**config.mk**
```make
export PLATFORM = ihp-sg13g2
export DESIGN_NAME = fetch_stage
export DESIGN_NICKNAME = d
export VERILOG_FILES = /design/src/rtl/fetch_stage.sv
export SDC_FILE = /design/constraint.sdc
export NUM_CORES = 1
export LEC_CHECK = 0
export ABC_AREA = 1
export BUFFER_PORTS_ARGS = -buffer_cell sg13g2_buf_2
export CELL_PAD_IN_SITES_DETAIL_PLACEMENT = 0
export CELL_PAD_IN_SITES_GLOBAL_PLACEMENT = 1
export CORE_MARGIN = 20
export CORE_UTILIZATION = 41
export CTS_BUF_LIST = sg13g2_buf_16
export CTS_CLUSTER_SIZE = 5
export DETAILED_ROUTE_END_ITERATION = 6
export PLACE_DENSITY_LB_ADDON = 0.08
export SYNTH_ARGS = -nofsm -noshare
export SYNTH_HDL_FRONTEND = slang
export SYNTH_SLANG_ARGS = --single-unit
```
**constraint.sdc**
```tcl
create_clock -name clk -period 2.4 [get_ports clk]
set_input_delay 0.48 -clock clk [delete_from_list [all_inputs] [get_ports clk]]
set_output_delay 0.48 -clock clk [all_outputs]
set_load 0.1 [all_outputs]
```
**src/rtl/fetch_stage.sv**
```systemverilog
// Instruction fetch stage: sequential PC generation, single-cycle-latency
// instruction memory interface, and a small in-order instruction queue
// toward decode. A zero instruction word marks program end and halts
// fetching until a redirect restarts it.
module fetch_stage #(
  parameter logic [31:0] RESET_PC = 32'h0000_0000,
  parameter int          QDEPTH   = 4
) (
  input  logic        clk,
  input  logic        reset,
  output logic        imem_req,
  output logic [31:0] imem_addr,
  input  logic [31:0] imem_rdata,
  input  logic        redirect_valid,
  input  logic [31:0] redirect_pc,
  output logic        dec_valid,
  input  logic        dec_ready,
  output logic [31:0] dec_instr,
  output logic [31:0] dec_pc,
  output logic [31:0] pc,
  output logic        fetch_complete
);

  localparam int PW = $clog2(QDEPTH);
  localparam int CW = PW + 1;

  // Architectural state
  logic [31:0]   pc_q, pc_d;
  logic [PW-1:0] head_q, head_d;
  logic [PW-1:0] tail_q, tail_d;
  logic [CW-1:0] count_q, count_d;
  logic          inflight_q, inflight_d;
  logic [31:0]   inflight_addr_q, inflight_addr_d;
  logic          halted_q, halted_d;

  // Queue storage
  logic [31:0] q_instr [QDEPTH];
  logic [31:0] q_pc    [QDEPTH];

  // Derived control
  logic          pop;
  logic          push;
  logic          end_marker;
  logic [CW:0]   occupancy;
  logic          room;

  // Word alignment drops the low redirect bits on purpose.
  logic unused_redirect_lsbs;
  assign unused_redirect_lsbs = ^redirect_pc[1:0];

  assign dec_valid = (count_q != '0);
  assign pop       = dec_valid & dec_ready;

  // A returning zero word halts fetch in the same cycle it arrives, so no
  // request is issued past the end marker.
  assign end_marker = inflight_q & (imem_rdata == 32'h0000_0000);
  assign push       = inflight_q & ~redirect_valid & ~end_marker;

  // Slots already committed (queued plus in flight) after this cycle's pop;
  // a new request is only issued when it is guaranteed a queue slot.
  assign occupancy = {1'b0, count_q} + (CW+1)'(inflight_q) - (CW+1)'(pop);
  assign room      = (occupancy < (CW+1)'(QDEPTH));

  assign imem_req  = reset & ~halted_q & ~end_marker & ~redirect_valid & room;
  assign imem_addr = pc_q;
  assign pc        = pc_q;

  assign dec_instr = dec_valid ? q_instr[head_q] : 32'h0000_0000;
  assign dec_pc    = dec_valid ? q_pc[head_q]    : 32'h0000_0000;

  assign fetch_complete = halted_q & (count_q == '0) & ~inflight_q;

  // Next-state computation for PC, queue pointers, in-flight and halt flags
  always_comb begin
    // NOTE: every variable gets a default before any branch; a path that
    // leaves one unassigned would infer a latch.
    pc_d            = pc_q;
    head_d          = head_q;
    tail_d          = tail_q;
    count_d         = count_q;
    halted_d        = halted_q;
    inflight_d      = imem_req;
    inflight_addr_d = imem_req ? pc_q : inflight_addr_q;

    if (redirect_valid) begin
      // Redirect overrides any push, pop or pending response this cycle.
      pc_d     = {redirect_pc[31:2], 2'b00};
      head_d   = '0;
      tail_d   = '0;
      count_d  = '0;
      halted_d = 1'b0;
    end else begin
      if (imem_req)   pc_d     = pc_q + 32'd4;
      if (end_marker) halted_d = 1'b1;
      if (push)       tail_d   = tail_q + PW'(1);
      if (pop)        head_d   = head_q + PW'(1);
      count_d = count_q + CW'(push) - CW'(pop);
    end
  end

  // State registers, cleared asynchronously on reset
  always_ff @(posedge clk or negedge reset) begin
    if (!reset) begin
      // NOTE: sequential state uses non-blocking assignments so every
      // register samples the pre-edge values of the others.
      pc_q            <= RESET_PC;
      head_q          <= '0;
      tail_q          <= '0;
      count_q         <= '0;
      inflight_q      <= 1'b0;
      inflight_addr_q <= 32'h0000_0000;
      halted_q        <= 1'b0;
    end else begin
      pc_q            <= pc_d;
      head_q          <= head_d;
      tail_q          <= tail_d;
      count_q         <= count_d;
      inflight_q      <= inflight_d;
      inflight_addr_q <= inflight_addr_d;
      halted_q        <= halted_d;
    end
  end

  // Queue payload write at the tail
  // NOTE: the storage array has no reset; stale entries are never visible
  // because outputs are masked by dec_valid and pointers are reset.
  always_ff @(posedge clk) begin
    if (push) begin
      q_instr[tail_q] <= imem_rdata;
      q_pc[tail_q]    <= inflight_addr_q;
    end
  end

endmodule

```
=== Word-level counts from Yosys, hierarchy flattened ===
Memory sizes are Yosys's and may differ from the RTL's.
Cells that the tools add are included.

* Flip-flop bits (word level): 73
* Memory bits (writable): 256
* Input bits: 68
* Output and inout port bits: 131
* Word-level logic and storage cells: 51
* Memories: 2

{| class="wikitable"
|+ Memory list
! name !! words !! bits a word !! read ports !! clocked after Yosys merged registers in !! wr ports !! RTL line !! source
|-
| q_instr || 4 || 32 || 1 || 0 || 1 || 37 || <nowiki>logic [31:0] q_instr [QDEPTH];</nowiki>
|-
| q_pc || 4 || 32 || 1 || 0 || 1 || 38 || <nowiki>logic [31:0] q_pc [QDEPTH];</nowiki>
|}

* $add $sub $neg: 7
* $lt $le $gt $ge: 1
* Mux-type cells: 13
* Bitwise gates (word level): 14
* Reduce and logical (&&, ||, !) cells: 7

{| class="wikitable"
|+ Operator list
! operator !! count
|-
| $mux 32 || 4
|-
| $add 32x3->32 const B || 1
|-
| $logic_not 32->1 || 1
|-
| $and 1x1->1 || 10
|-
| $mux 2 || 4
|-
| $reduce_bool 2->1 || 4
|-
| $add 2x1->2 const B || 2
|-
| $add 3x1->4 || 1
|-
| $lt 4x3->1 const B || 1
|-
| $mux 1 || 4
|-
| $not 1->1 || 4
|-
| $sub 4x1->4 || 1
|-
| $add 3x1->3 || 1
|-
| $logic_not 3->1 || 1
|-
| $mux 3 || 1
|-
| $reduce_bool 3->1 || 1
|-
| $sub 3x1->3 || 1
|}

=== Logic depth before layout (Yosys ltp) ===
Gate-level depths: netlist of run 1.

* Depth after elaboration: 8
* Depth in mapped cells: 16
* Mapped depth without buffers: 15

=== Least setup slack after synthesis of run 1 ===
No wires, ideal clock.

* Path type: flip-flop to flip-flop
* Start point: register pc_q[2], in the netlist imem_addr[2]
* End point: register pc_q[29], in the netlist imem_addr[29]
* Setup time: 0.121 ns
* Arrival time: 2.689 ns
* Data required time: 2.279 ns
* Slack: -0.410 ns
* Stages on the path, launching flop included: 16
* Path buffers: 0
* Clock period less this slack: 2.810 ns
* Cells stage by stage: dfrbpq_1 -> nand2_2 -> nor3_2 -> nand4_1 -> nor3_2 -> nand4_1 -> nor3_2 -> nand4_1 -> nor3_2 -> nand4_1 -> nor3_2 -> nand3_1 -> nand2b_1 -> nand2_1 -> nand2_1 -> nand2_1

* Cells in the longest elaborated chain, start to end: 3

{| class="wikitable"
|+ RTL lines
! item !! RTL line !! source
|-
| start: declaration || 28 || <nowiki>logic [31:0] pc_q, pc_d;</nowiki>
|-
| start signal: assignment || 114 || <nowiki>pc_q <= pc_d;</nowiki>
|-
| $add 32x3->32 || 93 || <nowiki>if (imem_req) pc_d = pc_q + 32'd4;</nowiki>
|-
| $mux 32 || 93 ||
|-
| $mux 32 || 85 || <nowiki>if (redirect_valid) begin</nowiki>
|}

No other way between the ends. The select of a mux whose other input is x is not followed.
A chain may end at the register's enable or synchronous reset.

=== Worst setup path in the final report of run 1 ===
* Start point: register pc_q[2], in the netlist imem_addr[2]
* End point: register pc_q[31], in the netlist imem_addr[31]

Same word-level chain as after synthesis.

==> impl_metrics.ini, run 1 <==
[global_route]
antenna_found_initial = 0
grt_overflow_total = 0
grt_pass1_vias = 13700
grt_pass1_wl_mm = 88.7
grt_max_degree = 17
track_usage = 0.0831

[pwr]
comb_power_share = 0.352
seqPwrFrac = 0.377
clkPwrFrac = 0.271
p_switching_mw = 7.92
internal_power_mw = 17.3
swShare = 0.314
finalPower_mw = 25.3
ir_worst_vdd_v = 0.0204
powerDensity_nw_per_um2 = 661
power_leakage_nw = 1990

[routing]
firstDrtPassIters = 5
wl_metal2_mm = 29.3
route.detailed.drc = 0
metal3WireLength_mm = 26.6
wirelength_mm = 56.8
viasPerCell = 5.38
vias = 13000
route.detailed.wl_per_inst_um = 23.6
ant_nets = 0
drt_iter0_drc = 597
metal4_length_um = 924

[floorplanning]
core-area_um2 = 65300
die_x_um = 298
taps = 0
pin_count = 199
die-area_um2 = 89000
row_count = 67
initial_core_util = 0.419
fp.dieH_um = 298

[setup_path]
worstPathArrival_ns = 2.42
end_kind = flop
crit_fanout = 4
cp-start-kind = flop
reg2reg_from = imem_addr[2]
crit_start = imem_addr[2]
worstSetupPathType = flop to flop
cp.required_ns = 2.59

[cts]
clk_path_buf_depth = 3
cts-buffers-inserted = 81
cts_root_buf = buf_16
clk_latency_ns = 0.30
cts_sinks = 317
htree_levels = 4
clk_pin_slew_ns = 0.02
cts_tree = done

[place]
io_buffers = 190
gp_congestion = 0.567
dp_hpwl_mm = 42.8
placed_area_um2 = 34400
place_inst = 2311
pre_cts_slack_ns = 0.0124

[layout]
drive_above_1_share = 0.152
antennaDiodeCount = 0
final_common_cell = o21ai_1
stdcell_count = 2408
synthToLayoutAreaGrowth_pct = 39.8
final_nets = 2475
final_core_util = 0.586
mostFrequentLayoutCells = 368 x o21ai_1, 313 x dfrbpq_1, 309 x nand2_1, 248 x tiehi, 197 x buf_1
final_area_um2 = 38200

[timing]
worst_pin_slew_ns = 0.332
rsz0062_at_grt = true
skew_ns = 0.00493
setup_tns_ns = 0
hold_violations = 0
slew_headroom = 0.868
min_period_ns = 2.24
drv_fanout = 1
slew_violations = 0
holdWs_ns = 0.282
layout_setup_ws_ns = 0.161
min_period_over_period = 0.933
setup_viol_count_final = 0
fmax_mhz = 447

[synth]
syn_inst = 1761
yosys_warnings = 1
ys_ff_latch = 317
synth.area.top_cells = dfrbpq_1 57%, o21ai_1 12%, nand2_1 8.2%
synth_largest_area_cell = dfrbpq_1
avgSynthCellArea_um2 = 15.5
seq_area_frac_synth = 0.568
synth_top_cell_area_share = 0.568
synth_cell_types = 25
synthesis.area_um2 = 27400

[flow_run]
cap_viol_max_count = 0

[min_path]
min_path_type = flop to flop
hold_start = q_instr[0][15]

[outcome]
status = complete, but fails checks
failed_checks = max-fanout violations
[power by group through the flow]
stage	sequential, mW	combinational [mW]	clock (mW)
global route	9.63	9.47	7.13
global placement	9.56	8.89	0
detailed placement	9.59	8.93	0
finish	9.53	8.90	6.85
CTS	9.54	8.98	6.91
floorplan	9.81	4.92	0
[routing by layer]
layer   track usage  vias up  share of wire
Metal5            0        -              0
Metal4      0.00159        0          0.016
Metal3        0.143      120           0.47
Metal2        0.193     5756           0.52
Metal1            -     7074              -
[timing repair]
| action | CTS | global route |
|---|---|---|
| hold buffers | 0 | 0 |
| gates resized for setup | 0 | 6 |
| setup buffers | 0 | 13 |
| endpoints found under the setup margin | 0 | 19 |
[critical path, stage by stage, from the launching register on]
cell and delay (ns):
dfrbpq_2 0.20, nand2_2 0.07, nor3_2 0.08, nand4_1 0.16, nor3_2 0.17, nand4_1 0.17
nor3_2 0.14, nand4_1 0.17, nor3_2 0.18, nand4_1 0.20, nor3_2 0.18, nand4_1 0.17
buf_1 0.11, nand2b_1 0.04, nand2_1 0.06, nand2_1 0.03
[layout make-up]
type                    instances  area, um2
fillers                      3516      27000
flip-flops and latches        317      15500
multi-input cells            1115       9750
repair buffers                467       6470
clock buffers                  81       3670
tie cells                     254       1840
inverters                     171        942
clock inverters                 3       21.8
[synthesized netlist by cell type]
library cell  number
and2_1             5
inv_1            169
o21ai_1          368
buf_1            153
a22oi_1           28
xnor2_1           14
nand2_1          309
nand4_1           11
and3_1             2
nand2b_1         126
tielo              1
dfrbpq_1         317
buf_4              1
buf_2              2
tiehi              1
nor4_1             1
nor3_2             5
nor3_1            10
a21oi_1          136
nor2_1            16
inv_2              2
nand2_2            1
nor2b_1            3
xor2_1             2
nand3_1           78
[cell families (layout without fill, tap and decap cells)]
group                     after synthesis  in the layout  synth area share
other                                   2            254          0.000531
DFF                                   317            317             0.568
buffers and inverters                 327            722            0.0760
and+or+nand+nor                       567            567             0.169
xor gates and xnor gates               16             16           0.00849
AOI/OAI and AO/OA                     532            532             0.178
[registers in the layout, indices dropped and copies added (netlist names)]
| register | cells |
|---|---|
| halted_q | 1 |
| inflight_addr_q | 30 |
| q_pc | 120 |
| inflight_q | 1 |
| imem_addr | 30 |
| head_q | 2 |
| tail_q | 2 |
| q_instr | 128 |
| count_q | 3 |
[worst paths after layout]
check / depth (start not counted) / slack [ns] / endpoint
hold reg to reg: 2 / 0.28 / q_instr[0][15]
setup reg to reg: 15 / 0.16 / imem_addr[31]
min in group asynchronous: 1 / 0.45 / imem_addr[27]
hold / removal: 2 / 0.28 / q_instr[0][15]
max in group asynchronous: 5 / 1.06 / inflight_addr_q[9]
setup / recovery: 15 / 0.16 / imem_addr[31]
Note: power is estimated with default switching activity, not from simulation.
==> run 2, diff against run 1 <==
Settings changed: RECOVER_POWER from default to 100.
==> run 2 against run 1 <==
First-iteration DRC count stayed put. Worst hold slack stayed put. The flow still finishes with violations (max-fanout violations). Cell count stayed put. Power hardly changed. Critical path type unchanged. Global-route usage stayed put. Count of clock-buffer cells in the layout stayed put.
==> impl_metrics.ini, run 2 (synthesis results as in run 1) <==
[cts]
cts_tree = done
cts_root_buf = buf_16
htree_levels = 4
cts_sinks = 317
hold_buffers = 0
cts-buffers-inserted = 81
clk_path_buf_depth = 3
clk_latency_ns = 0.30
clk_pin_slew_ns = 0.02

[routing]
ant_nets = 0
metal4_length_um = 924
viasPerCell = 5.38
wirelength_mm = 56.8
firstDrtPassIters = 5
dr.max_layer_used = Metal4
route.detailed.wl_per_inst_um = 23.6
route.detailed.drc = 0
vias = 12900
drt_iter0_drc = 597
metal3WireLength_mm = 26.6
wl_metal2_mm = 29.3

[setup_path]
r2r_setup_slack_ns = 0.16
reg2reg_from = imem_addr[2]
r2r_end = imem_addr[31]
crit_start = imem_addr[2]
end_kind = flop
cp-start-kind = flop
r2r_cells = 15
cp-endpoint = imem_addr[31]
worstPathArrival_ns = 2.42
worstSetupPathType = flop to flop
crit_fanout = 4
cp.required_ns = 2.59

[timing]
min_period_over_period = 0.933
skew_ns = 0.00493
rsz0062_at_grt = true
hold_violations = 0
worst_pin_slew_ns = 0.332
fmax_mhz = 447
slew_violations = 0
layout_setup_ws_ns = 0.161
min_period_ns = 2.24
setup_tns_ns = 0
slew_headroom = 0.868
drv_fanout = 1
setup_viol_count_final = 0

[layout]
drive_above_1_share = 0.152
antennaDiodeCount = 0
mostFrequentLayoutCells = 368 x o21ai_1, 313 x dfrbpq_1, 309 x nand2_1, 248 x tiehi, 198 x buf_1
stdcell_count = 2408
top_register = q_instr
synthToLayoutAreaGrowth_pct = 39.8
reg.largest.list = q_instr x128, q_pc x120
final_nets = 2475
final_core_util = 0.586
largest_reg_flops = 128
final_common_cell = o21ai_1

[place]
dp_hpwl_mm = 42.8
place_inst = 2311
pre_cts_slack_ns = 0.0124
gp_congestion = 0.567
io_buffers = 190

[floorplanning]
fp.dieH_um = 298
core-area_um2 = 65300
die-area_um2 = 89000
initial_core_util = 0.419
row_count = 67
die_x_um = 298
pin_count = 199
taps = 0

[global_route]
grt_max_degree = 17
grt_pass1_wl_mm = 88.7
antenna_found_initial = 0
track_usage = 0.0831
grt_overflow_total = 0
grt_pass1_vias = 13700

[pwr]
power_leakage_nw = 1990
finalPower_mw = 25.3
seqPwrFrac = 0.377
comb_power_share = 0.352
ir_worst_vdd_v = 0.0204
internal_power_mw = 17.3
powerDensity_nw_per_um2 = 661
clkPwrFrac = 0.271
p_switching_mw = 7.92
swShare = 0.314

[min_path]
min_path_type = flop to flop

[flow_run]
cap_viol_max_count = 0

[outcome]
failed_checks = max-fanout violations
status = complete, but fails checks
==> run 2: per-layer routing <==
metal | global-route usage | up-vias
Metal5 | 0 | -
Metal2 | 0.193 | 5755
Metal4 | 0.00159 | 0
Metal3 | 0.143 | 120
Metal1 | - | 7074
==> run 2: metrics by stage <==
step	cell area (um2)	hold slack, ns
detailed placement	34400	0.278
global route	38200	0.296
global placement	34400	0.275
CTS	38100	0.285
floorplan	29200	0.266
finish	38200	0.282
==> run 2: how the worst min path moves through the flow <==
stage	startpoint	endpoint	slack (ns)	depth (start not counted)
floorplan	q_instr[0][0]	q_instr[0][0]	0.27	2
global placement	q_pc[0][8]	q_pc[0][8]	0.27	2
detailed placement	q_pc[1][30]	q_pc[1][30]	0.28	2
CTS	q_pc[1][29]	q_pc[1][29]	0.28	2
global route	q_pc[0][14]	q_pc[0][14]	0.30	2
finish	q_instr[0][15]	q_instr[0][15]	0.28	2
==> run 2: cell type report <==
cell class              count  area [um2]
multi-input cells        1115        9750
tie cells                 254        1840
inverters                 171         942
repair buffers            467        6470
fillers                  3515       27100
flip-flops and latches    317       15500
clock buffers              81        3670
clock inverters             3        21.8
==> run 2: power groups by stage <==
stage / logic [mW] / clock network, mW / registers (mW)
2_1_floorplan: 4.92 / 0 / 9.81
3_3_place_gp: 8.89 / 0 / 9.56
3_5_place_dp: 8.93 / 0 / 9.59
4_1_cts: 8.98 / 6.91 / 9.54
5_1_grt: 9.47 / 7.13 / 9.63
6_report: 8.90 / 6.85 / 9.53
==> run 2: worst max-delay path, stage by stage, from the launching register on <==
cell,delay [ns]
dfrbpq_2,0.20
nand2_2,0.07
nor3_2,0.08
nand4_1,0.16
nor3_2,0.17
nand4_1,0.17
nor3_2,0.14
nand4_1,0.17
nor3_2,0.18
nand4_1,0.20
nor3_2,0.18
nand4_1,0.17
buf_1,0.11
nand2b_1,0.04
nand2_1,0.06
nand2_1,0.03
==> run 2: repair_timing <==
item	CTS	global route
endpoints found under the setup margin	0	19
setup buffers	0	13
gates resized for setup	0	6
==> run 3, diff against run 2 <==
Settings changed: CELL_PAD_IN_SITES_DETAIL_PLACEMENT 0 to 1, CORE_UTILIZATION 41 to 42, CTS_BUF_LIST sg13g2_buf_16 to sg13g2_buf_4.
==> run 3 against run 2 <==
The flow still finishes with violations (max-fanout violations). First-iteration DRC count fell by 15%. Maximum frequency grew 1.0%. Via count rose by 1.2%. Power decreased by 20%. Count of clock-buffer cells in the layout did not move. Sequential cell count unchanged. Non-clock buffer count grew 1. Global-route usage increased by 0.61 points. Sequential share of layout area increased by 3.8 points. Routed wire length is 6.0% higher. Die area decreased by 2.1%. Critical path type unchanged.
==> impl_metrics.ini, run 3 (synthesis results as in run 1) <==
[outcome]
status = complete, but fails checks
failed_checks = max-fanout violations

[global_route]
grt_overflow_total = 0
grt_max_degree = 17
grt_pass1_wl_mm = 92.9
track_usage = 0.0892
antenna_found_initial = 0
grt_pass1_vias = 14200

[cts]
clk_pin_slew_ns = 0.04
cts-buffers-inserted = 81
cts_tree = done
clk_path_buf_depth = 3
cts_sinks = 317
htree_levels = 4
hold_buffers = 0
clk_latency_ns = 0.43
cts_root_buf = buf_4

[setup_path]
worstSetupPathType = flop to flop
worstPathArrival_ns = 2.52
cp_cell_sequence = nand2_2 -> nor3_2 -> nand4_1 -> nor3_2 -> nand4_1 -> nor3_2 -> nand4_1 -> nor3_2 -> nand4_1 -> nor3_2 -> nand3_1 -> buf_1 -> nand2_1 -> nand3_1 -> nand2_1
r2r_end = imem_addr[28]
crit_fanout = 5
reg2reg_from = imem_addr[3]
cp_common_cell = nor3_2
max_stage_delay_ns = 0.21
end_kind = flop
cp-start-kind = flop
r2r_setup_slack_ns = 0.18
crit_slowest_cell = dfrbpq_2
r2r_cells = 15
cp.required_ns = 2.70

[place]
pre_cts_slack_ns = 0.0354
gp_congestion = 0.566
io_buffers = 190
place_inst = 2317
dp_hpwl_mm = 46.7
placed_area_um2 = 33600

[routing]
wirelength_mm = 60.2
ant_nets = 0
vias = 13100
viasPerCell = 5.43
firstDrtPassIters = 5
route.detailed.drc = 0
metal3WireLength_mm = 26.4
route.detailed.wl_per_inst_um = 24.9
drt_iter0_drc = 510
metal4_length_um = 689
wl_metal2_mm = 33.1

[floorplanning]
fp.dieH_um = 295
pin_count = 199
die_x_um = 295
die-area_um2 = 87100
row_count = 66
initial_core_util = 0.430
taps = 0
core-area_um2 = 63600

[timing]
skew_ns = 0.0196
holdWs_ns = 0.252
layout_setup_ws_ns = 0.184
drv_fanout = 1
setup_tns_ns = 0
slew_headroom = 0.875
fmax_mhz = 451
slew_violations = 0
min_period_over_period = 0.923
setup_viol_count_final = 0
worst_pin_slew_ns = 0.313
min_period_ns = 2.22
hold_violations = 0

[layout]
antennaDiodeCount = 0
final_nets = 2476
nFillCells = 4348
top_register = q_instr
reg.largest.list = q_instr x128, q_pc x120
drive_above_1_share = 0.156
final_common_cell = o21ai_1
final_area_um2 = 35000
stdcell_count = 2414
largest_reg_flops = 128
synthToLayoutAreaGrowth_pct = 27.8
final_core_util = 0.550
mostFrequentLayoutCells = 368 x o21ai_1, 313 x dfrbpq_1, 308 x nand2_1, 248 x tiehi, 194 x buf_2

[pwr]
ir_worst_vdd_v = 0.0153
finalPower_mw = 20.2
powerDensity_nw_per_um2 = 579
power_leakage_nw = 1760

[min_path]
min_to = imem_addr[2]
min_path_type = input port to flop
hold-path-cell-count = 3
hold_start = redirect_pc[2]

[flow_run]
cap_viol_max_count = 0
run 3: cell types whose count changed in the layout (fill, tap and decap cells not counted), moves of 5 or more:
cell,delta
buf_1,-5
buf_16,-101
buf_2,+34
buf_4,+79
buf_8,-6
inv_2,+5
run 3: worst max path at each step:
stage | to | startpoint | depth (start not counted)
detailed placement | imem_req | imem_rdata[28] | 12
global route | imem_addr[28] | imem_addr[3] | 15
global placement | imem_req | imem_rdata[28] | 12
finish | imem_addr[28] | imem_addr[3] | 15
CTS | dec_pc[26] | head_q[0] | 8
floorplan | imem_addr[29] | imem_addr[2] | 15
run 3: where the power goes:
group,internal (mW),switching [mW]
clock network,1.25,1.30
registers,9.01,0.481
logic,2.76,5.45
run 3: area by class of cell:
| class | count | area [um2] | area share |
|---|---|---|---|
| Multi-Input combinational cell | 1115 | 9750 | 0.279 |
| Inverter | 171 | 943 | 0.0270 |
| Timing Repair Buffer | 468 | 5660 | 0.162 |
| Clock inverter | 8 | 45.4 | 0.00130 |
| Sequential cell | 317 | 15500 | 0.445 |
| Tie cell | 254 | 1840 | 0.0527 |
| Clock buffer | 81 | 1180 | 0.0336 |
run 3: metal layers:
| metal | part of all wire | track usage | vias up |
|---|---|---|---|
| Metal1 | - | - | 7073 |
| Metal2 | 0.55 | 0.219 | 5949 |
| Metal3 | 0.44 | 0.144 | 81 |
| Metal4 | 0.011 | 0.00208 | 4 |
| Metal5 | 0.00018 | 0 | - |
run 3: worst max-delay path: cells and delay by family, from the launching register on:
family / cells / cell delay, ns
flip-flops: 1 / 0.21
AND/OR/NAND/NOR: 14 / 1.77
buffers and inverters: 1 / 0.11
run 3: repair_timing:
item | 4_1_cts | 5_1_grt
setup buffers | 0 | 8
resized for setup | 5 | 10
pin swaps | 0 | 5
endpoints found under the setup margin | 22 | 35
